**src/rtl/multiword_add_seq_pkg.sv**
```systemverilog
// Shared types and defaults for the sliced multi-word adder.
package multiword_add_pkg;
    typedef enum logic [1:0] {IDLE, RUN, DONE} mwa_state_e;

    localparam int DEF_N     = 4;
    localparam int DEF_WORDS = 4;

    // Slice index needs at least one bit even when WORDS == 1.
    function automatic int idx_width(input int words);
        return (words > 1) ? $clog2(words) : 1;
    endfunction
endpackage

```
**src/rtl/multiword_add_seq_if.sv**
```systemverilog
// Operand/result handshake bundle between producer, adder and consumer.
interface multiword_add_seq_if
    import multiword_add_pkg::*;
    #(parameter int N = DEF_N, parameter int WORDS = DEF_WORDS);
    localparam int W = N * WORDS;

    logic         in_valid;
    logic         in_ready;
    logic [W-1:0] a;
    logic [W-1:0] b;
    logic         out_valid;
    logic         out_ready;
    logic [W-1:0] sum;
    logic         carry_out;
    logic         busy;

    modport master (output in_valid, a, b, out_ready,
                    input  in_ready, out_valid, sum, carry_out, busy);
    modport slave  (input  in_valid, a, b, out_ready,
                    output in_ready, out_valid, sum, carry_out, busy);
endinterface

```
**src/rtl/multiword_add_seq_add_slice.sv**
```systemverilog
// Combinational N-bit ripple adder with carry-in; one instance is time-shared.
module add_slice #(
    parameter int N = 4
) (
    input  logic [N-1:0] i_a,
    input  logic [N-1:0] i_b,
    input  logic         i_cin,
    output logic [N-1:0] o_sum,
    output logic         o_cout
);
    logic [N:0] w_c;

    always_comb begin
        w_c    = '0;
        o_sum  = '0;
        w_c[0] = i_cin;
        for (int i = 0; i < N; i++) begin
            o_sum[i]  = i_a[i] ^ i_b[i] ^ w_c[i];
            w_c[i+1]  = (i_a[i] & i_b[i]) | (w_c[i] & (i_a[i] ^ i_b[i]));
        end
        o_cout = w_c[N];
    end
endmodule

```
**src/rtl/multiword_add_seq.sv**
```systemverilog
// Adds two N*WORDS-bit operands one N-bit slice per cycle, carry chained through r_cy.
module multiword_add_seq
    import multiword_add_pkg::*;
#(
    parameter int N     = DEF_N,
    parameter int WORDS = DEF_WORDS
) (
    input  logic               clk,
    input  logic               rst,
    multiword_add_seq_if.slave bus
);
    localparam int W    = N * WORDS;
    localparam int IDXW = idx_width(WORDS);

    mwa_state_e      r_state, w_next;
    logic [W-1:0]    r_a, r_b, r_sum;
    logic [IDXW-1:0] r_idx;
    logic            r_cy, r_co;
    logic [N-1:0]    w_sa, w_sb, w_s;
    logic            w_c, w_last;

    assign w_sa   = r_a[int'(r_idx)*N +: N];
    assign w_sb   = r_b[int'(r_idx)*N +: N];
    assign w_last = (r_idx == IDXW'(WORDS - 1));

    add_slice #(.N(N)) u_slice (
        .i_a    (w_sa),
        .i_b    (w_sb),
        .i_cin  (r_cy),
        .o_sum  (w_s),
        .o_cout (w_c)
    );

    always_ff @(posedge clk) begin
        if (rst) r_state <= IDLE;
        else     r_state <= w_next;
    end

    always_comb begin
        w_next = r_state;
        case (r_state)
            IDLE:    if (bus.in_valid)  w_next = RUN;
            RUN:     if (w_last)        w_next = DONE;
            DONE:    if (bus.out_ready) w_next = IDLE;
            default:                    w_next = IDLE;
        endcase
    end

    always_comb begin
        bus.in_ready  = 1'b0;
        bus.out_valid = 1'b0;
        bus.busy      = 1'b0;
        case (r_state)
            IDLE:    bus.in_ready = 1'b1;
            RUN:     bus.busy     = 1'b1;
            DONE: begin
                bus.out_valid = 1'b1;
                bus.busy      = 1'b1;
            end
            default: ;
        endcase
    end

    // Operands are only sampled on the accept edge; sum is overwritten slice by slice.
    always_ff @(posedge clk) begin
        if (rst) begin
            r_a   <= '0;
            r_b   <= '0;
            r_sum <= '0;
            r_idx <= '0;
            r_cy  <= 1'b0;
            r_co  <= 1'b0;
        end else begin
            case (r_state)
                IDLE: if (bus.in_valid) begin
                    r_a   <= bus.a;
                    r_b   <= bus.b;
                    r_idx <= '0;
                    r_cy  <= 1'b0;
                end
                RUN: begin
                    r_sum[int'(r_idx)*N +: N] <= w_s;
                    r_cy  <= w_c;
                    r_idx <= r_idx + 1'b1;
                    if (w_last) r_co <= w_c;
                end
                default: ;
            endcase
        end
    end

    assign bus.sum       = r_sum;
    assign bus.carry_out = r_co;
endmodule
```
**src/flat_wrapper.sv**
```systemverilog
// flat-port wrapper written by rule: the top's interface ports become plain ports
module multiword_add_seq_flat import multiword_add_pkg::*;
#(
    parameter int N     = DEF_N,
    parameter int WORDS = DEF_WORDS
)
  (clk, rst, bus_in_valid, bus_a, bus_b, bus_out_ready, bus_in_ready, bus_out_valid, bus_sum, bus_carry_out, bus_busy);
  multiword_add_seq_if #(.N(N), .WORDS(WORDS)) bus_i ();
  input  logic clk;
  input  logic rst;
  input wire logic [$bits(bus_i.in_valid)-1:0] bus_in_valid;
  input wire logic [$bits(bus_i.a)-1:0] bus_a;
  input wire logic [$bits(bus_i.b)-1:0] bus_b;
  input wire logic [$bits(bus_i.out_ready)-1:0] bus_out_ready;
  output wire logic [$bits(bus_i.in_ready)-1:0] bus_in_ready;
  output wire logic [$bits(bus_i.out_valid)-1:0] bus_out_valid;
  output wire logic [$bits(bus_i.sum)-1:0] bus_sum;
  output wire logic [$bits(bus_i.carry_out)-1:0] bus_carry_out;
  output wire logic [$bits(bus_i.busy)-1:0] bus_busy;
  assign bus_i.in_valid = bus_in_valid;
  assign bus_i.a = bus_a;
  assign bus_i.b = bus_b;
  assign bus_i.out_ready = bus_out_ready;
  assign bus_in_ready = bus_i.in_ready;
  assign bus_out_valid = bus_i.out_valid;
  assign bus_sum = bus_i.sum;
  assign bus_carry_out = bus_i.carry_out;
  assign bus_busy = bus_i.busy;
  multiword_add_seq #(.N(N), .WORDS(WORDS)) u_core (.clk(clk), .rst(rst), .bus(bus_i));
endmodule
```
**config.mk**
```make
export PLATFORM = asap7
export DESIGN_NAME = multiword_add_seq_flat
export DESIGN_NICKNAME = d
export VERILOG_FILES = /design/src/rtl/multiword_add_seq_pkg.sv /design/src/rtl/multiword_add_seq_if.sv /design/src/rtl/multiword_add_seq_add_slice.sv /design/src/rtl/multiword_add_seq.sv /design/src/flat_wrapper.sv
export SDC_FILE = /design/constraint.sdc
export NUM_CORES = 1
export LEC_CHECK = 0
export BUFFER_PORTS_ARGS = -buffer_cell BUFx2_ASAP7_75t_R
export CORE_MARGIN = 1
export CORE_UTILIZATION = 50
export CORNER = TC
export CTS_BUF_LIST = BUFx16f_ASAP7_75t_R
export DETAILED_ROUTE_END_ITERATION = 12
export PLACE_DENSITY = 0.77
export SLEW_MARGIN = 0
export SYNTH_ARGS = -nofsm -noshare
export SYNTH_HDL_FRONTEND = slang
export SYNTH_SLANG_ARGS = --single-unit
```
**constraint.sdc**
```tcl
# times in ps, capacitances in fF
create_clock -name clk -period 460 [get_ports clk]
set_clock_uncertainty 15 [all_clocks]
set_input_delay 138 -clock clk [delete_from_list [all_inputs] [get_ports clk]]
set_output_delay 138 -clock clk [all_outputs]
set_load 1 [all_outputs]
```
# Word-level counts from Yosys, hierarchy flattened
# Index checks and enable logic that the tools add are counted.
[totals] ff_bits=54 latch_bits=0 ramBits=0 romBits=0 in_bits=36 output_inout_bits=20 elab_cells=58 memories=0
[classes] addsub=2 n_mul=0 div=0 order_cmp=0 n_eq_ne=6 shifts=4 n_mux=12 bitwise=20 reduce_logical=7
[ops] cell="$neg A4 Y33" n=1
[ops] cell="$shift A4 B33 Y16 const A" n=1
[ops] cell="$shiftx A4 B33 Y16" n=1
[ops] cell="$shiftx A16 B5 Y4" n=2
[ops] cell="$bwmux W16" n=1
[ops] cell="$and A1 B1 Y1" n=8
[ops] cell="$mux W2" n=4
[ops] cell="$xor A1 B1 Y1" n=8
[ops] cell="$pmux W2 S3" n=1
[ops] cell="$reduce_and A2 Y1" n=3
[ops] cell="$eq A2 B2 Y1 const B" n=2
[ops] cell="$mux W1" n=4
[ops] cell="$ne A2 B2 Y1 const B" n=2
[ops] cell="$or A1 B1 Y1" n=4
[ops] cell="$pmux W2 S2" n=1
[ops] cell="$reduce_and A3 Y1" n=1
[ops] cell="$add A2 B1 Y2 const B" n=1
[ops] cell="$eq A2 B1 Y1 const B" n=1
[ops] cell="$logic_not A2 Y1" n=1
[ops] cell="$ne A2 B1 Y1 const B" n=1
[ops] cell="$pmux W1 S2" n=1
[ops] cell="$reduce_bool A2 Y1" n=1
[ops] cell="$reduce_or A2 Y1" n=1

# Depth between registers and ports, before layout
# Gate-level depths: netlist of the first run.
[logic_depth] depth_word=11 depth_mapped=14

# Cells and area by module
# A second synthesis of the first run with hierarchy kept.
[unflattened] cells_unflattened=297 area_unflattened_um2=37.864
[modules_own_cells] mod="multiword_add_seq" instances=1 cells_per_inst=285 area_per_inst_um2=36.465 seq_area_each_um2=15.746
[modules_own_cells] mod="add_slice" instances=1 cells_per_inst=12 area_per_inst_um2=1.400 seq_area_each_um2=0.000

# Worst setup path after synthesis of the first run
# No wires, ideal clock.
[synth_path] path_type="register -> register" startpoint="register u_core.r_idx[0]" endpoint="register u_core.r_sum[7] (netlist: u_core.bus.sum[7])" setup_ps=20.2 arrival_time_ps=443.6 t_required_ps=424.8 setup_slack_ps=-18.9 path_stages_with_launch=14 period_less_slack_ps=478.9 cell_sequence="DFFHQNx1 -> BUFx4f -> BUFx2 -> OA211x2 -> INVx1 -> OA21x2 -> FAx1 -> FAx1 -> INVx1 -> FAx1 -> INVx1 -> FAx1 -> NAND2x1 -> OA211x2"
[synth_via] elab_chain_cells=11 word_cells_on_any_way=23 classes_between="add/sub (1); shift (4); mux (1); bitwise (17)"
[synth_rtl] item="start: declaration" line_no="multiword_add_seq.sv:17" source="logic [IDXW-1:0] r_idx;"
[synth_rtl] item="start signal: assignment" line_no="multiword_add_seq.sv:84" source="r_idx <= r_idx + 1'b1;"
[synth_rtl] item="$shiftx A16 B5 Y4, on equally long branches" line_no="multiword_add_seq.sv:22, multiword_add_seq.sv:23"
[synth_rtl] item="$xor A1 B1 Y1" line_no="multiword_add_seq_add_slice.sv:18, multiword_add_seq_add_slice.sv:19"
[synth_rtl] item="$and A1 B1 Y1" line_no="multiword_add_seq_add_slice.sv:19" source="w_c[i+1] = (i_a[i] & i_b[i]) | (w_c[i] & (i_a[i] ^ i_b[i]));"
[synth_rtl] item="$or A1 B1 Y1" line_no="multiword_add_seq_add_slice.sv:19"
[synth_rtl] item="$and A1 B1 Y1" line_no="multiword_add_seq_add_slice.sv:19"
[synth_rtl] item="$or A1 B1 Y1" line_no="multiword_add_seq_add_slice.sv:19"
[synth_rtl] item="$and A1 B1 Y1" line_no="multiword_add_seq_add_slice.sv:19"
[synth_rtl] item="$or A1 B1 Y1" line_no="multiword_add_seq_add_slice.sv:19"
[synth_rtl] item="$xor A1 B1 Y1" line_no="multiword_add_seq_add_slice.sv:18" source="o_sum[i] = i_a[i] ^ i_b[i] ^ w_c[i];"
[synth_rtl] item="$shiftx A4 B33 Y16" line_no="multiword_add_seq.sv:82" source="r_sum[int'(r_idx)*N +: N] <= w_s;"
[synth_rtl] item="$bwmux W16 (*)" line_no="multiword_add_seq.sv:82"
[synth_rtl] item="end signal: indexed assignment" line_no="multiword_add_seq.sv:82"
[synth_rtl] item="end: declaration" line_no="multiword_add_seq.sv:16" source="logic [W-1:0] r_a, r_b, r_sum;"
# Mark *: on every way between the ends. The rest lies on a longest branch, timed or not.
# A chain may end at the register's enable or synchronous reset.

# Final worst setup path of the first run
[layout_path] startpoint="register u_core.r_idx[0]" endpoint="register u_core.r_sum[11] (netlist: u_core.bus.sum[11])"
# The elaborated chain is that of the path after synthesis.

==> impl_results.html, run 1 <==
<table>
<tr><th>Metric</th><th>Value</th></tr>
<tr><th colspan="2">Outcome</th></tr>
<tr><td>Outcome</td><td>complete, no violations</td></tr>
<tr><th colspan="2">Finish</th></tr>
<tr><td>Core Util, Final</td><td>61.07%</td></tr>
<tr><td>ANT cells</td><td>0</td></tr>
<tr><td>Post-route insts no fill</td><td>403</td></tr>
<tr><td>Seq. cell area</td><td>15.75 um2</td></tr>
<tr><td>Final nets</td><td>380</td></tr>
<tr><td>Final non-filler cell area</td><td>43.89 um2</td></tr>
<tr><td>Proportion of layout cells with a drive suffix above 1</td><td>43.40%</td></tr>
<tr><td>Area growth from synthesis to layout</td><td>17.90%</td></tr>
<tr><td>Combined area of the multi-input logic cells</td><td>17.60 um2</td></tr>
<tr><td>Filler cell count</td><td>434</td></tr>
<tr><th colspan="2">Placed design</th></tr>
<tr><td>Placed inst area</td><td>42.03 um2</td></tr>
<tr><td>Estimated wirelength of the detail-placed design</td><td>482.5 um</td></tr>
<tr><td>Gp weighted congestion</td><td>0.5219</td></tr>
<tr><td>Number of cells in the design after placement</td><td>394</td></tr>
<tr><td>Worst setup slack after placement</td><td>-24.18 ps</td></tr>
<tr><td>Number of buffers added on ports</td><td>55</td></tr>
<tr><th colspan="2">Setup path</th></tr>
<tr><td>Element type at the critical path start</td><td>register</td></tr>
<tr><td>Largest driver fanout on the critical path</td><td>9</td></tr>
<tr><td>Required time reported for the critical path endpoint</td><td>473 ps</td></tr>
<tr><td>Worst EP arrival</td><td>447 ps</td></tr>
<tr><td>Worst setup EP type</td><td>register</td></tr>
<tr><td>Setup Crit Path Kind</td><td>reg2reg</td></tr>
<tr><th colspan="2">Route</th></tr>
<tr><td>Avg Vias per Cell</td><td>6.330</td></tr>
<tr><td>Wire length on M3</td><td>288 um</td></tr>
<tr><td>WL/cell</td><td>1.588 um</td></tr>
<tr><td>Routed WL</td><td>640 um</td></tr>
<tr><td>Via count</td><td>2551</td></tr>
<tr><td>DRC violation total after the first TritonRoute iteration</td><td>69</td></tr>
<tr><td>DRT Pass-1 Iters</td><td>4</td></tr>
<tr><td>Wire length on M2</td><td>255 um</td></tr>
<tr><td>Routed wl M4</td><td>64 um</td></tr>
<tr><td>Final ANT Viol Nets</td><td>0</td></tr>
<tr><td>Post-detailed-route DRC marker count</td><td>0</td></tr>
<tr><th colspan="2">Power and ir drop</th></tr>
<tr><td>LEAKAGE</td><td>39.71 nW</td></tr>
<tr><td>Highest ir drop seen on vdd</td><td>2.860 mV</td></tr>
<tr><td>Pwr per Cell Area</td><td>7919 nW/um2</td></tr>
<tr><th colspan="2">Timing</th></tr>
<tr><td>Smallest setup slack after layout</td><td>26.18 ps</td></tr>
<tr><td>Max frequency</td><td>2305 MHz</td></tr>
<tr><td>Slew @ Worst Pin</td><td>95.27 ps</td></tr>
<tr><td>Min cycle time layout</td><td>433.8 ps</td></tr>
<tr><td>Number of hold-slack violations in the final timing report</td><td>0</td></tr>
<tr><td>Share of the clock period used by the worst path</td><td>94.31%</td></tr>
<tr><td>Final setup viols</td><td>0</td></tr>
<tr><td>Unrepaired setup endpoints after global routing</td><td>false</td></tr>
<tr><td>Max_slew headroom</td><td>70.23%</td></tr>
<tr><td>Final slew viol count</td><td>0</td></tr>
<tr><th colspan="2">Synthesis</th></tr>
<tr><td>Synthesized netlist net count</td><td>329</td></tr>
<tr><td>Yosys cell types</td><td>26</td></tr>
<tr><td>Most used DFF post-synth</td><td>DFFHQNx1_ASAP7_75t_R</td></tr>
<tr><td>Synth Warn #</td><td>1</td></tr>
<tr><td>FFs w/ async S/R, synth</td><td>0%</td></tr>
<tr><td>Post-synth design cell area</td><td>37.22 um2</td></tr>
<tr><td>Number of instances in the synthesized netlist</td><td>289</td></tr>
<tr><td>Post-synthesis register bit count</td><td>54</td></tr>
<tr><td>Sequential-to-total area share from yosys stat</td><td>42.30%</td></tr>
<tr><td>Mean cell area of the mapped netlist</td><td>0.1288 um2</td></tr>
<tr><th colspan="2">Global route</th></tr>
<tr><td>Wire length of the first global-routing pass</td><td>1.073 mm</td></tr>
<tr><td>Pin count of the biggest net entering global routing</td><td>32</td></tr>
<tr><td>Overall track demand over capacity in global routing</td><td>7.367%</td></tr>
<tr><td>Vias in the first global route</td><td>2416</td></tr>
<tr><td>Leftover overflow at the end of global routing</td><td>0</td></tr>
<tr><th colspan="2">Floorplan</th></tr>
<tr><td>Row count</td><td>31</td></tr>
<tr><td>Effective utilization at floorplan</td><td>51.80%</td></tr>
<tr><td>Die H</td><td>10.63 um</td></tr>
<tr><td>Width of the die</td><td>10.63 um</td></tr>
<tr><td>Die outline area</td><td>113.0 um2</td></tr>
<tr><td>Floorplan Core Area</td><td>71.86 um2</td></tr>
<tr><td>I/O pin count</td><td>56</td></tr>
<tr><th colspan="2">Clock network</th></tr>
<tr><td>H-tree lvl count</td><td>2</td></tr>
<tr><td>Clk buf depth</td><td>2</td></tr>
<tr><td>Number of sinks on the clock net</td><td>54</td></tr>
<tr><td>Root buffer cell</td><td>BUFx16f_ASAP7_75t_R</td></tr>
<tr><td>Post-cts repair resize count</td><td>0</td></tr>
<tr><td>Number of buffers created by CTS</td><td>5</td></tr>
<tr><td>TritonCTS clock tree</td><td>done</td></tr>
<tr><td>Latest clock arrival within the worst-skew pair</td><td>42 ps</td></tr>
<tr><td>Clock input transition at the sequential cells of the worst setup and hold paths</td><td>12 ps</td></tr>
<tr><th colspan="2">Worst hold path</th></tr>
<tr><td>Worst min-delay path class</td><td>reg2reg</td></tr>
<tr><th colspan="2">Job</th></tr>
<tr><td>Number of max-capacitance violations reported</td><td>0</td></tr>
</table>
## synthesized netlist by cell type (all sizes together) (2+ instances only)
master | n | area, um2
OA211 | 55 | 6.415
DFFHQN | 54 | 15.75
NAND2 | 43 | 3.820
INV | 40 | 1.793
AO21 | 30 | 2.654
BUF | 23 | 2.085
NOR2 | 11 | 1.021
OR3 | 7 | 0.6269
AND2 | 5 | 0.4957
AND3 | 5 | 0.4374
FA | 4 | 0.8165
OA21 | 4 | 0.4082
AND4 | 3 | 0.3062
OR2 | 2 | 0.1750
## routing by layer
metal / share of wire, % / GRT usage, % / up-vias
M6: 0 / 0 / 0
M5: 4.8 / 2.869 / 0
M2: 40 / 16.85 / 1332
M4: 10 / 3.229 / 29
M1: - / - / 1062
M3: 45 / 13.31 / 128
M7: 0 / 0 / -
## state kept, by name (all words and copies together), names as in the netlist
signal / flops
u_core.r_idx: 2
u_core.r_b: 16
u_core.r_a: 16
u_core.bus.carry_out: 1
u_core.r_cy: 1
u_core.r_state: 2
u_core.bus.sum: 16
## worst max-delay path: stages (launching register included)
cell	delay [ps]
DFFHQNx1_ASAP7_75t_R	83
BUFx3_ASAP7_75t_R	39
NAND2x1_ASAP7_75t_R	10
OA211x2_ASAP7_75t_R	35
AO21x1_ASAP7_75t_R	29
FAx1_ASAP7_75t_R	25
INVx1_ASAP7_75t_R	18
FAx1_ASAP7_75t_R	23
INVx1_ASAP7_75t_R	18
FAx1_ASAP7_75t_R	54
BUFx3_ASAP7_75t_R	28
NAND2x1_ASAP7_75t_R	12
OA211x2_ASAP7_75t_R	29
## final timing paths
kind | endpoint | start | slack (ps) | cells past startpoint
worst min-delay path | u_core.bus.sum[14] | u_core.bus.sum[14] | 61 | 2
worst min register to register | u_core.bus.sum[14] | u_core.bus.sum[14] | 61 | 2
worst max-delay path | u_core.bus.sum[11] | u_core.r_idx[0] | 26 | 12
worst max register to register | u_core.bus.sum[11] | u_core.r_idx[0] | 26 | 12
## layout by cell type, fill, tap and decap left out
cell type and count:
INVx1_ASAP7_75t_R 39, BUFx2_ASAP7_75t_R 55, OA211x2_ASAP7_75t_R 55, AOI21x1_ASAP7_75t_R 1, OA21x2_ASAP7_75t_R 4, AND4x1_ASAP7_75t_R 3
AND2x2_ASAP7_75t_R 4, NAND2x2_ASAP7_75t_R 1, NOR2x2_ASAP7_75t_R 1, OAI22x1_ASAP7_75t_R 1, AO21x1_ASAP7_75t_R 28, AND2x4_ASAP7_75t_R 1
FAx1_ASAP7_75t_R 4, INVx3_ASAP7_75t_R 1, BUFx16f_ASAP7_75t_R 5, BUFx6f_ASAP7_75t_R 2, DFFHQNx1_ASAP7_75t_R 54, OR3x2_ASAP7_75t_R 1
AO21x2_ASAP7_75t_R 2, AND3x1_ASAP7_75t_R 5, OR3x1_ASAP7_75t_R 6, OR2x2_ASAP7_75t_R 2, XOR2x2_ASAP7_75t_R 1, NOR2x1_ASAP7_75t_R 10
INVx2_ASAP7_75t_R 3, NAND2x1_ASAP7_75t_R 42, BUFx3_ASAP7_75t_R 10
## through the flow
stage | TNS [ps] | total power, mW | hold slack, ps
floorplan | 0 | 0.2110 | 59.06
global placement | -72.34 | 0.2230 | 60.56
detailed placement | -92.57 | 0.2234 | 60.57
CTS | 0 | 0.3491 | 60.86
global route | 0 | 0.3564 | 61.49
finish | 0 | 0.3475 | 60.60
## power breakdown
| part | internal (mW) | switching [mW] |
|---|---|---|
| registers | 0.152 | 0.00603 |
| clock network | 0.0768 | 0.0498 |
| logic | 0.0326 | 0.0305 |
| total | 0.261 | 0.0863 |
## what timing repair did
item,CTS,global route
setup endpoints to repair,4,0
hold buffers,0,0
setup buffers,1,0
## logic make-up after synthesis
family	after synthesis	synth area share (%)
and+or+nand+nor	76	18.49
adders and majority gates	4	2.193
AOI/OAI and AO/OA	91	26.17
buffers and inverters	63	10.42
DFF	54	42.30
xor gates and xnor gates	1	0.4309
## area by class of cell
cell class / count / area share, %
flip-flops and latches: 54 / 35.88
repair buffers: 67 / 11.79
clock buffers: 5 / 3.654
clock inverters: 3 / 0.3654
well taps: 62 / 4.120
inverters: 40 / 4.086
multi-input cells: 172 / 40.10
No activity file was read; power rests on OpenSTA's default activity.
==> inputs of run 2 (changes only) <==
--- a/config.mk
+++ b/config.mk
@@ -11,6 +11,7 @@
 export CORNER = TC
 export CTS_BUF_LIST = BUFx16f_ASAP7_75t_R
 export DETAILED_ROUTE_END_ITERATION = 12
+export GPL_TIMING_DRIVEN = 0
 export PLACE_DENSITY = 0.77
 export SLEW_MARGIN = 0
 export SYNTH_ARGS = -nofsm -noshare
==> impl_results.html, run 2 (same netlist as run 1, synthesis figures left out) <==
<table>
<tr><th>Metric</th><th>Value</th></tr>
<tr><th colspan="2">Setup path</th></tr>
<tr><td>Ordered cell list for the critical path</td><td>BUFx6f &gt; BUFx6f &gt; AND2x2 &gt; AO21x1 &gt; OA21x2 &gt; FAx1 &gt; FAx1 &gt; NAND2x1 &gt; OA211x2</td></tr>
<tr><td>Logic depth of the worst setup path including buffers</td><td>9</td></tr>
<tr><td>Number of cells on the worst reg-to-reg path</td><td>9</td></tr>
<tr><td>Worst setup EP type</td><td>register</td></tr>
<tr><td>Beginning of the critical path</td><td>u_core.r_idx[0]</td></tr>
<tr><td>Crit path buffers/inverters</td><td>2</td></tr>
<tr><td>Setup Crit Path Kind</td><td>reg2reg</td></tr>
<tr><td>Cell type group with the largest total delay on the critical path</td><td>adder cells</td></tr>
<tr><td>Element type at the critical path start</td><td>register</td></tr>
<tr><td>Largest incremental delay on the critical path</td><td>133 ps</td></tr>
<tr><td>RR Startpoint</td><td>u_core.r_idx[0]</td></tr>
<tr><td>Standard cell with the maximum stage delay on the critical path</td><td>FAx1_ASAP7_75t_R</td></tr>
<tr><td>Largest driver fanout on the critical path</td><td>10</td></tr>
<tr><td>Required time reported for the critical path endpoint</td><td>473 ps</td></tr>
<tr><td>Worst EP arrival</td><td>456 ps</td></tr>
<tr><th colspan="2">Finish</th></tr>
<tr><td>Proportion of layout cells with a drive suffix above 1</td><td>45.33%</td></tr>
<tr><td>Area growth from synthesis to layout</td><td>21.07%</td></tr>
<tr><td>Most common cell after layout, fill and taps aside</td><td>BUFx2_ASAP7_75t_R</td></tr>
<tr><td>Final non-filler cell area</td><td>45.07 um2</td></tr>
<tr><td>Final nets</td><td>392</td></tr>
<tr><td>Core Util, Final</td><td>62.71%</td></tr>
<tr><td>Most frequent cells in the layout</td><td>66 x BUFx2_ASAP7_75t_R, 55 x OA211x2_ASAP7_75t_R, 54 x DFFHQNx1_ASAP7_75t_R</td></tr>
<tr><td>ANT cells</td><td>0</td></tr>
<tr><th colspan="2">Placed design</th></tr>
<tr><td>Placed inst area</td><td>43.07 um2</td></tr>
<tr><td>Estimated wirelength of the detail-placed design</td><td>531.8 um</td></tr>
<tr><td>Number of buffers added on ports</td><td>54</td></tr>
<tr><td>Gp weighted congestion</td><td>0.5366</td></tr>
<tr><th colspan="2">Floorplan</th></tr>
<tr><td>Floorplan Core Area</td><td>71.86 um2</td></tr>
<tr><td>Effective utilization at floorplan</td><td>51.80%</td></tr>
<tr><td>Width of the die</td><td>10.63 um</td></tr>
<tr><td>Row count</td><td>31</td></tr>
<tr><td>Die outline area</td><td>113.0 um2</td></tr>
<tr><td>I/O pin count</td><td>56</td></tr>
<tr><td>Die H</td><td>10.63 um</td></tr>
<tr><th colspan="2">Route</th></tr>
<tr><td>WL/cell</td><td>1.687 um</td></tr>
<tr><td>Final ANT Viol Nets</td><td>0</td></tr>
<tr><td>Via count</td><td>2651</td></tr>
<tr><td>DRT Pass-1 Iters</td><td>3</td></tr>
<tr><td>Post-detailed-route DRC marker count</td><td>0</td></tr>
<tr><td>DRC violation total after the first TritonRoute iteration</td><td>86</td></tr>
<tr><td>Routed WL</td><td>700 um</td></tr>
<tr><td>Avg Vias per Cell</td><td>6.388</td></tr>
<tr><th colspan="2">Global route</th></tr>
<tr><td>Overall track demand over capacity in global routing</td><td>7.884%</td></tr>
<tr><td>Wire length of the first global-routing pass</td><td>1.129 mm</td></tr>
<tr><td>Pin count of the biggest net entering global routing</td><td>16</td></tr>
<tr><td>Leftover overflow at the end of global routing</td><td>0</td></tr>
<tr><td>Vias in the first global route</td><td>2552</td></tr>
<tr><th colspan="2">Clock network</th></tr>
<tr><td>Latest clock arrival within the worst-skew pair</td><td>41 ps</td></tr>
<tr><td>Clock input transition at the sequential cells of the worst setup and hold paths</td><td>12 ps</td></tr>
<tr><td>TritonCTS clock tree</td><td>done</td></tr>
<tr><td>Number of buffers created by CTS</td><td>5</td></tr>
<tr><td>Root buffer cell</td><td>BUFx16f_ASAP7_75t_R</td></tr>
<tr><td>H-tree lvl count</td><td>2</td></tr>
<tr><td>Clk buf depth</td><td>2</td></tr>
<tr><td>Number of sinks on the clock net</td><td>54</td></tr>
<tr><th colspan="2">Power and ir drop</th></tr>
<tr><td>Pwr per Cell Area</td><td>7786 nW/um2</td></tr>
<tr><td>Total power consumption of the routed design</td><td>350.9 uW</td></tr>
<tr><td>LEAKAGE</td><td>41.49 nW</td></tr>
<tr><td>Highest ir drop seen on vdd</td><td>2.744 mV</td></tr>
<tr><th colspan="2">Timing</th></tr>
<tr><td>Number of hold-slack violations in the final timing report</td><td>0</td></tr>
<tr><td>Final setup viols</td><td>0</td></tr>
<tr><td>Slew @ Worst Pin</td><td>162.9 ps</td></tr>
<tr><td>Min cycle time layout</td><td>442.5 ps</td></tr>
<tr><td>WHS</td><td>60.74 ps</td></tr>
<tr><td>Max_slew headroom</td><td>49.10%</td></tr>
<tr><td>Max frequency</td><td>2260 MHz</td></tr>
<tr><td>Final slew viol count</td><td>0</td></tr>
<tr><td>Unrepaired setup endpoints after global routing</td><td>false</td></tr>
<tr><td>Share of the clock period used by the worst path</td><td>96.20%</td></tr>
<tr><th colspan="2">Outcome</th></tr>
<tr><td>Outcome</td><td>complete, no violations</td></tr>
<tr><th colspan="2">Worst hold path</th></tr>
<tr><td>Worst min-delay path class</td><td>reg2reg</td></tr>
<tr><td>Worst hold path cell count</td><td>2</td></tr>
<tr><td>Startpoint of the tightest hold check path</td><td>u_core.bus.carry_out</td></tr>
<tr><th colspan="2">Job</th></tr>
<tr><td>Number of max-capacitance violations reported</td><td>0</td></tr>
</table>
## run 2: changes by cell type in the layout (fill, tap and decap cells not counted), sizes merged
cell / delta
BUF: +12
## run 2: final cells by class
| type | instances | area, um2 |
|---|---|---|
| buffer | 23 | 2.245 |
| clock buffer | 5 | 1.604 |
| clock inverter | 3 | 0.1604 |
| fill | 397 | 26.80 |
| inverter | 40 | 1.793 |
| multi-input combinational | 172 | 17.60 |
| sequential | 54 | 15.75 |
| tap | 62 | 1.808 |
| timing repair buffer | 56 | 4.112 |
## run 2: tightest hold or removal path, stage by stage (launching register included)
cell and delay (ps):
DFFHQNx1_ASAP7_75t_R 48, INVx1_ASAP7_75t_R 10, OA211x2_ASAP7_75t_R 30
## run 2: final timing paths
| check | to | slack [ps] |
|---|---|---|
| setup / recovery | u_core.bus.sum[5] | 17 |
| hold / removal | u_core.bus.carry_out | 61 |
| setup reg to reg | u_core.bus.sum[5] | 17 |
| hold reg to reg | u_core.bus.carry_out | 61 |
## run 2: repair_timing
action / 4_1_cts / 5_1_grt
endpoints found under the setup margin: 8 / 4
resized for setup: 0 / 2
pin swaps: 2 / 3
hold buffers: 0 / 0
setup buffers: 2 / 0
## run 2: layer usage
layer	global-route usage (%)	vias to the layer above	part of all wire, %	wire length (um)
M3	15.37	150	47	328
M1	-	1086	-	-
M2	17.13	1389	38	266
M4	3.374	26	11	74
M6	0	0	0	0
M5	2.643	0	4.1	29
M7	0	-	0	0
## run 2: report_power, final
part	switching (mW)	leakage [nW]	total [mW]	internal (mW)
Sequential	0.00481	12.1	0.156	0.152
Combinational	0.0332	26.7	0.0675	0.0342
Clock	0.0501	2.69	0.127	0.0768
Total	0.0881	41.5	0.351	0.263
## run 2: metrics by stage
stage,TNS (ps),worst slack (ps),std cells
after floorplan,0,1.700,289
after global placement,-220.2,-46.46,405
after detailed placement,-219.3,-42.38,405
after CTS,0,13.78,415
after global routing,0,0.1990,415
final,0,17.49,415
==> inputs of run 3 (changes only) <==
==> constraint.sdc (replaced) <==
# times in ps, capacitances in fF
create_clock -name clk -period 460 [get_ports clk]
set_clock_uncertainty 15 [all_clocks]
set_input_delay 138 -clock clk [delete_from_list [all_inputs] [get_ports clk]]
set_output_delay 138 -clock clk [all_outputs]
set_load 10 [all_outputs]
==> impl_results.html, run 3 (same netlist as run 1, synthesis figures left out) <==
<table>
<tr><th>Metric</th><th>Value</th></tr>
<tr><th colspan="2">Global route</th></tr>
<tr><td>Pin count of the biggest net entering global routing</td><td>18</td></tr>
<tr><td>Wire length of the first global-routing pass</td><td>1.163 mm</td></tr>
<tr><td>Overall track demand over capacity in global routing</td><td>8.069%</td></tr>
<tr><td>Leftover overflow at the end of global routing</td><td>0</td></tr>
<tr><td>Vias in the first global route</td><td>2616</td></tr>
<tr><th colspan="2">Setup path</th></tr>
<tr><td>RR Startpoint</td><td>u_core.r_idx[0]</td></tr>
<tr><td>Worst EP arrival</td><td>454 ps</td></tr>
<tr><td>Reg-to-Reg End</td><td>u_core.bus.sum[7]</td></tr>
<tr><td>Setup Crit Path Kind</td><td>reg2reg</td></tr>
<tr><td>CP dominant cell by count</td><td>FAx1_ASAP7_75t_R</td></tr>
<tr><td>Largest driver fanout on the critical path</td><td>6</td></tr>
<tr><td>Beginning of the critical path</td><td>u_core.r_idx[0]</td></tr>
<tr><td>Worst Setup EP</td><td>u_core.bus.sum[7]</td></tr>
<tr><td>Required time reported for the critical path endpoint</td><td>473 ps</td></tr>
<tr><td>Largest incremental delay on the critical path</td><td>54 ps</td></tr>
<tr><td>R2r setup slk</td><td>19 ps</td></tr>
<tr><td>Standard cell with the maximum stage delay on the critical path</td><td>FAx1_ASAP7_75t_R</td></tr>
<tr><td>Ordered cell list for the critical path</td><td>BUFx6f &gt; BUFx3 &gt; NAND2x1 &gt; OA211x2 &gt; INVx1 &gt; OA21x2 &gt; FAx1 &gt; FAx1 &gt; INVx1 &gt; FAx1 &gt; INVx1 &gt; FAx1 &gt; BUFx3 &gt; NAND2x1 &gt; OA211x2</td></tr>
<tr><td>Number of cells on the worst reg-to-reg path</td><td>15</td></tr>
<tr><td>Element type at the critical path start</td><td>register</td></tr>
<tr><td>Worst setup EP type</td><td>register</td></tr>
<tr><th colspan="2">Power and ir drop</th></tr>
<tr><td>Internal Power</td><td>264.7 uW</td></tr>
<tr><td>Total power consumption of the routed design</td><td>364.5 uW</td></tr>
<tr><td>Clk network pwr share</td><td>36.5%</td></tr>
<tr><td>Switching part of the total</td><td>27.36%</td></tr>
<tr><td>Fraction of power consumed by sequential logic</td><td>42.9%</td></tr>
<tr><td>Share of power burned in combinational logic</td><td>20.7%</td></tr>
<tr><td>Switching Power</td><td>99.72 uW</td></tr>
<tr><td>Pwr per Cell Area</td><td>8026 nW/um2</td></tr>
<tr><td>LEAKAGE</td><td>42.11 nW</td></tr>
<tr><td>Highest ir drop seen on vdd</td><td>3.810 mV</td></tr>
<tr><th colspan="2">Finish</th></tr>
<tr><td>Post-route insts no fill</td><td>418</td></tr>
<tr><td>Final nets</td><td>395</td></tr>
<tr><td>Proportion of layout cells with a drive suffix above 1</td><td>46.35%</td></tr>
<tr><td>Combined area of the multi-input logic cells</td><td>17.60 um2</td></tr>
<tr><td>Area growth from synthesis to layout</td><td>22.01%</td></tr>
<tr><td>Final non-filler cell area</td><td>45.42 um2</td></tr>
<tr><td>Most common cell after layout, fill and taps aside</td><td>BUFx2_ASAP7_75t_R</td></tr>
<tr><td>Most frequent cells in the layout</td><td>66 x BUFx2_ASAP7_75t_R, 55 x OA211x2_ASAP7_75t_R, 54 x DFFHQNx1_ASAP7_75t_R</td></tr>
<tr><td>Seq. cell area</td><td>15.75 um2</td></tr>
<tr><td>Filler cell count</td><td>381</td></tr>
<tr><td>ANT cells</td><td>0</td></tr>
<tr><th colspan="2">Route</th></tr>
<tr><td>Avg Vias per Cell</td><td>6.548</td></tr>
<tr><td>WL/cell</td><td>1.725 um</td></tr>
<tr><td>DRC violation total after the first TritonRoute iteration</td><td>61</td></tr>
<tr><td>DRT Pass-1 Iters</td><td>3</td></tr>
<tr><td>Final ANT Viol Nets</td><td>0</td></tr>
<tr><td>Via count</td><td>2737</td></tr>
<tr><td>Post-detailed-route DRC marker count</td><td>0</td></tr>
<tr><td>Routed WL</td><td>721 um</td></tr>
<tr><th colspan="2">Clock network</th></tr>
<tr><td>Root buffer cell</td><td>BUFx16f_ASAP7_75t_R</td></tr>
<tr><td>TritonCTS clock tree</td><td>done</td></tr>
<tr><td>Clock input transition at the sequential cells of the worst setup and hold paths</td><td>14 ps</td></tr>
<tr><td>H-tree lvl count</td><td>2</td></tr>
<tr><td>Clk buf depth</td><td>2</td></tr>
<tr><td>Latest clock arrival within the worst-skew pair</td><td>43 ps</td></tr>
<tr><td>Number of sinks on the clock net</td><td>54</td></tr>
<tr><td>Number of buffers created by CTS</td><td>5</td></tr>
<tr><th colspan="2">Placed design</th></tr>
<tr><td>Number of cells in the design after placement</td><td>405</td></tr>
<tr><td>Number of buffers added on ports</td><td>54</td></tr>
<tr><td>Gp weighted congestion</td><td>0.5385</td></tr>
<tr><td>Estimated wirelength of the detail-placed design</td><td>535.3 um</td></tr>
<tr><td>Placed inst area</td><td>43.07 um2</td></tr>
<tr><th colspan="2">Timing</th></tr>
<tr><td>Max frequency</td><td>2268 MHz</td></tr>
<tr><td>Final slew viol count</td><td>0</td></tr>
<tr><td>Max_slew headroom</td><td>50.36%</td></tr>
<tr><td>Min cycle time layout</td><td>441.0 ps</td></tr>
<tr><td>Share of the clock period used by the worst path</td><td>95.86%</td></tr>
<tr><td>Slew @ Worst Pin</td><td>158.9 ps</td></tr>
<tr><td>Final setup viols</td><td>0</td></tr>
<tr><td>Number of hold-slack violations in the final timing report</td><td>0</td></tr>
<tr><td>WHS</td><td>60.73 ps</td></tr>
<tr><th colspan="2">Floorplan</th></tr>
<tr><td>Die outline area</td><td>113.0 um2</td></tr>
<tr><td>Effective utilization at floorplan</td><td>51.80%</td></tr>
<tr><td>Width of the die</td><td>10.63 um</td></tr>
<tr><td>Row count</td><td>31</td></tr>
<tr><td>I/O pin count</td><td>56</td></tr>
<tr><td>Floorplan Core Area</td><td>71.86 um2</td></tr>
<tr><td>Die H</td><td>10.63 um</td></tr>
<tr><th colspan="2">Worst hold path</th></tr>
<tr><td>Worst min-delay path class</td><td>reg2reg</td></tr>
<tr><th colspan="2">Outcome</th></tr>
<tr><td>Outcome</td><td>complete, no violations</td></tr>
<tr><th colspan="2">Job</th></tr>
<tr><td>Number of max-capacitance violations reported</td><td>0</td></tr>
</table>
run 3: cell count changes in the layout (fill, tap and decap cells not counted):
cell	before	now
BUFx3_ASAP7_75t_R	6	9
INVx1_ASAP7_75t_R	39	37
INVx2_ASAP7_75t_R	3	4
INVx6_ASAP7_75t_R	0	1
run 3: area by class of cell:
class | count | area share, %
multi-input combinational | 172 | 38.75
sequential | 54 | 34.67
timing repair buffer | 59 | 9.631
buffer | 23 | 4.944
tap | 62 | 3.981
inverter | 40 | 3.949
clock buffer | 5 | 3.531
clock inverter | 3 | 0.5457
run 3: worst min path at each step:
| stage | startpoint | endpoint | slack, ps | cells past startpoint |
|---|---|---|---|---|
| after floorplan | u_core.bus.sum[0] | u_core.bus.sum[0] | 59 | 2 |
| after global placement | u_core.bus.sum[2] | u_core.bus.sum[2] | 61 | 2 |
| after detailed placement | u_core.bus.sum[3] | u_core.bus.sum[3] | 61 | 2 |
| after CTS | u_core.bus.sum[3] | u_core.bus.sum[3] | 61 | 2 |
| after global routing | u_core.bus.carry_out | u_core.bus.carry_out | 63 | 2 |
| final | u_core.bus.sum[10] | u_core.bus.sum[10] | 61 | 2 |
run 3: through the flow:
| stage | util [%] | setup TNS [ps] | setup slack [ps] |
|---|---|---|---|
| 2_1_floorplan | - | 0 | 1.453 |
| 3_3_place_gp | 59.93 | -217.7 | -47.02 |
| 3_5_place_dp | 59.93 | -230.4 | -48.45 |
| 4_1_cts | 62.75 | 0 | 11.22 |
| 5_1_grt | 63.20 | -0.7805 | -0.7805 |
| 6_report | 63.20 | 0 | 19.04 |
run 3: critical path, delay by kind of cell (launching register included):
kind	cells	cell delay (ps)
buffers and inverters	6	115
adders and majority gates	4	132
DFF	1	53
and+or+nand+nor	2	21
AOI/OAI and AO/OA	3	88
run 3: power groups by stage:
| stage | clock (mW) | sequential (mW) | combinational, mW |
|---|---|---|---|
| after global routing | 0.137 | 0.156 | 0.0790 |
| after CTS | 0.133 | 0.156 | 0.0743 |
| after global placement | 0 | 0.160 | 0.0717 |
| after detailed placement | 0 | 0.160 | 0.0720 |
| final | 0.133 | 0.156 | 0.0754 |
| after floorplan | 0 | 0.160 | 0.0587 |
run 3: what timing repair did:
item / in CTS / in global routing
resized for setup: 0 / 2
setup buffers: 2 / 3
setup endpoints to repair: 8 / 4
pin swaps: 2 / 4
hold buffers: 0 / 0
run 3: metal layers:
| layer | track usage (%) | vias to the layer above | routed length, um |
|---|---|---|---|
| M1 | - | 1092 | - |
| M2 | 17.52 | 1455 | 271 |
| M3 | 15.90 | 163 | 340 |
| M4 | 3.266 | 27 | 84 |
| M5 | 2.680 | 0 | 26 |
| M6 | 0 | 0 | 0 |
| M7 | 0 | - | 0 |
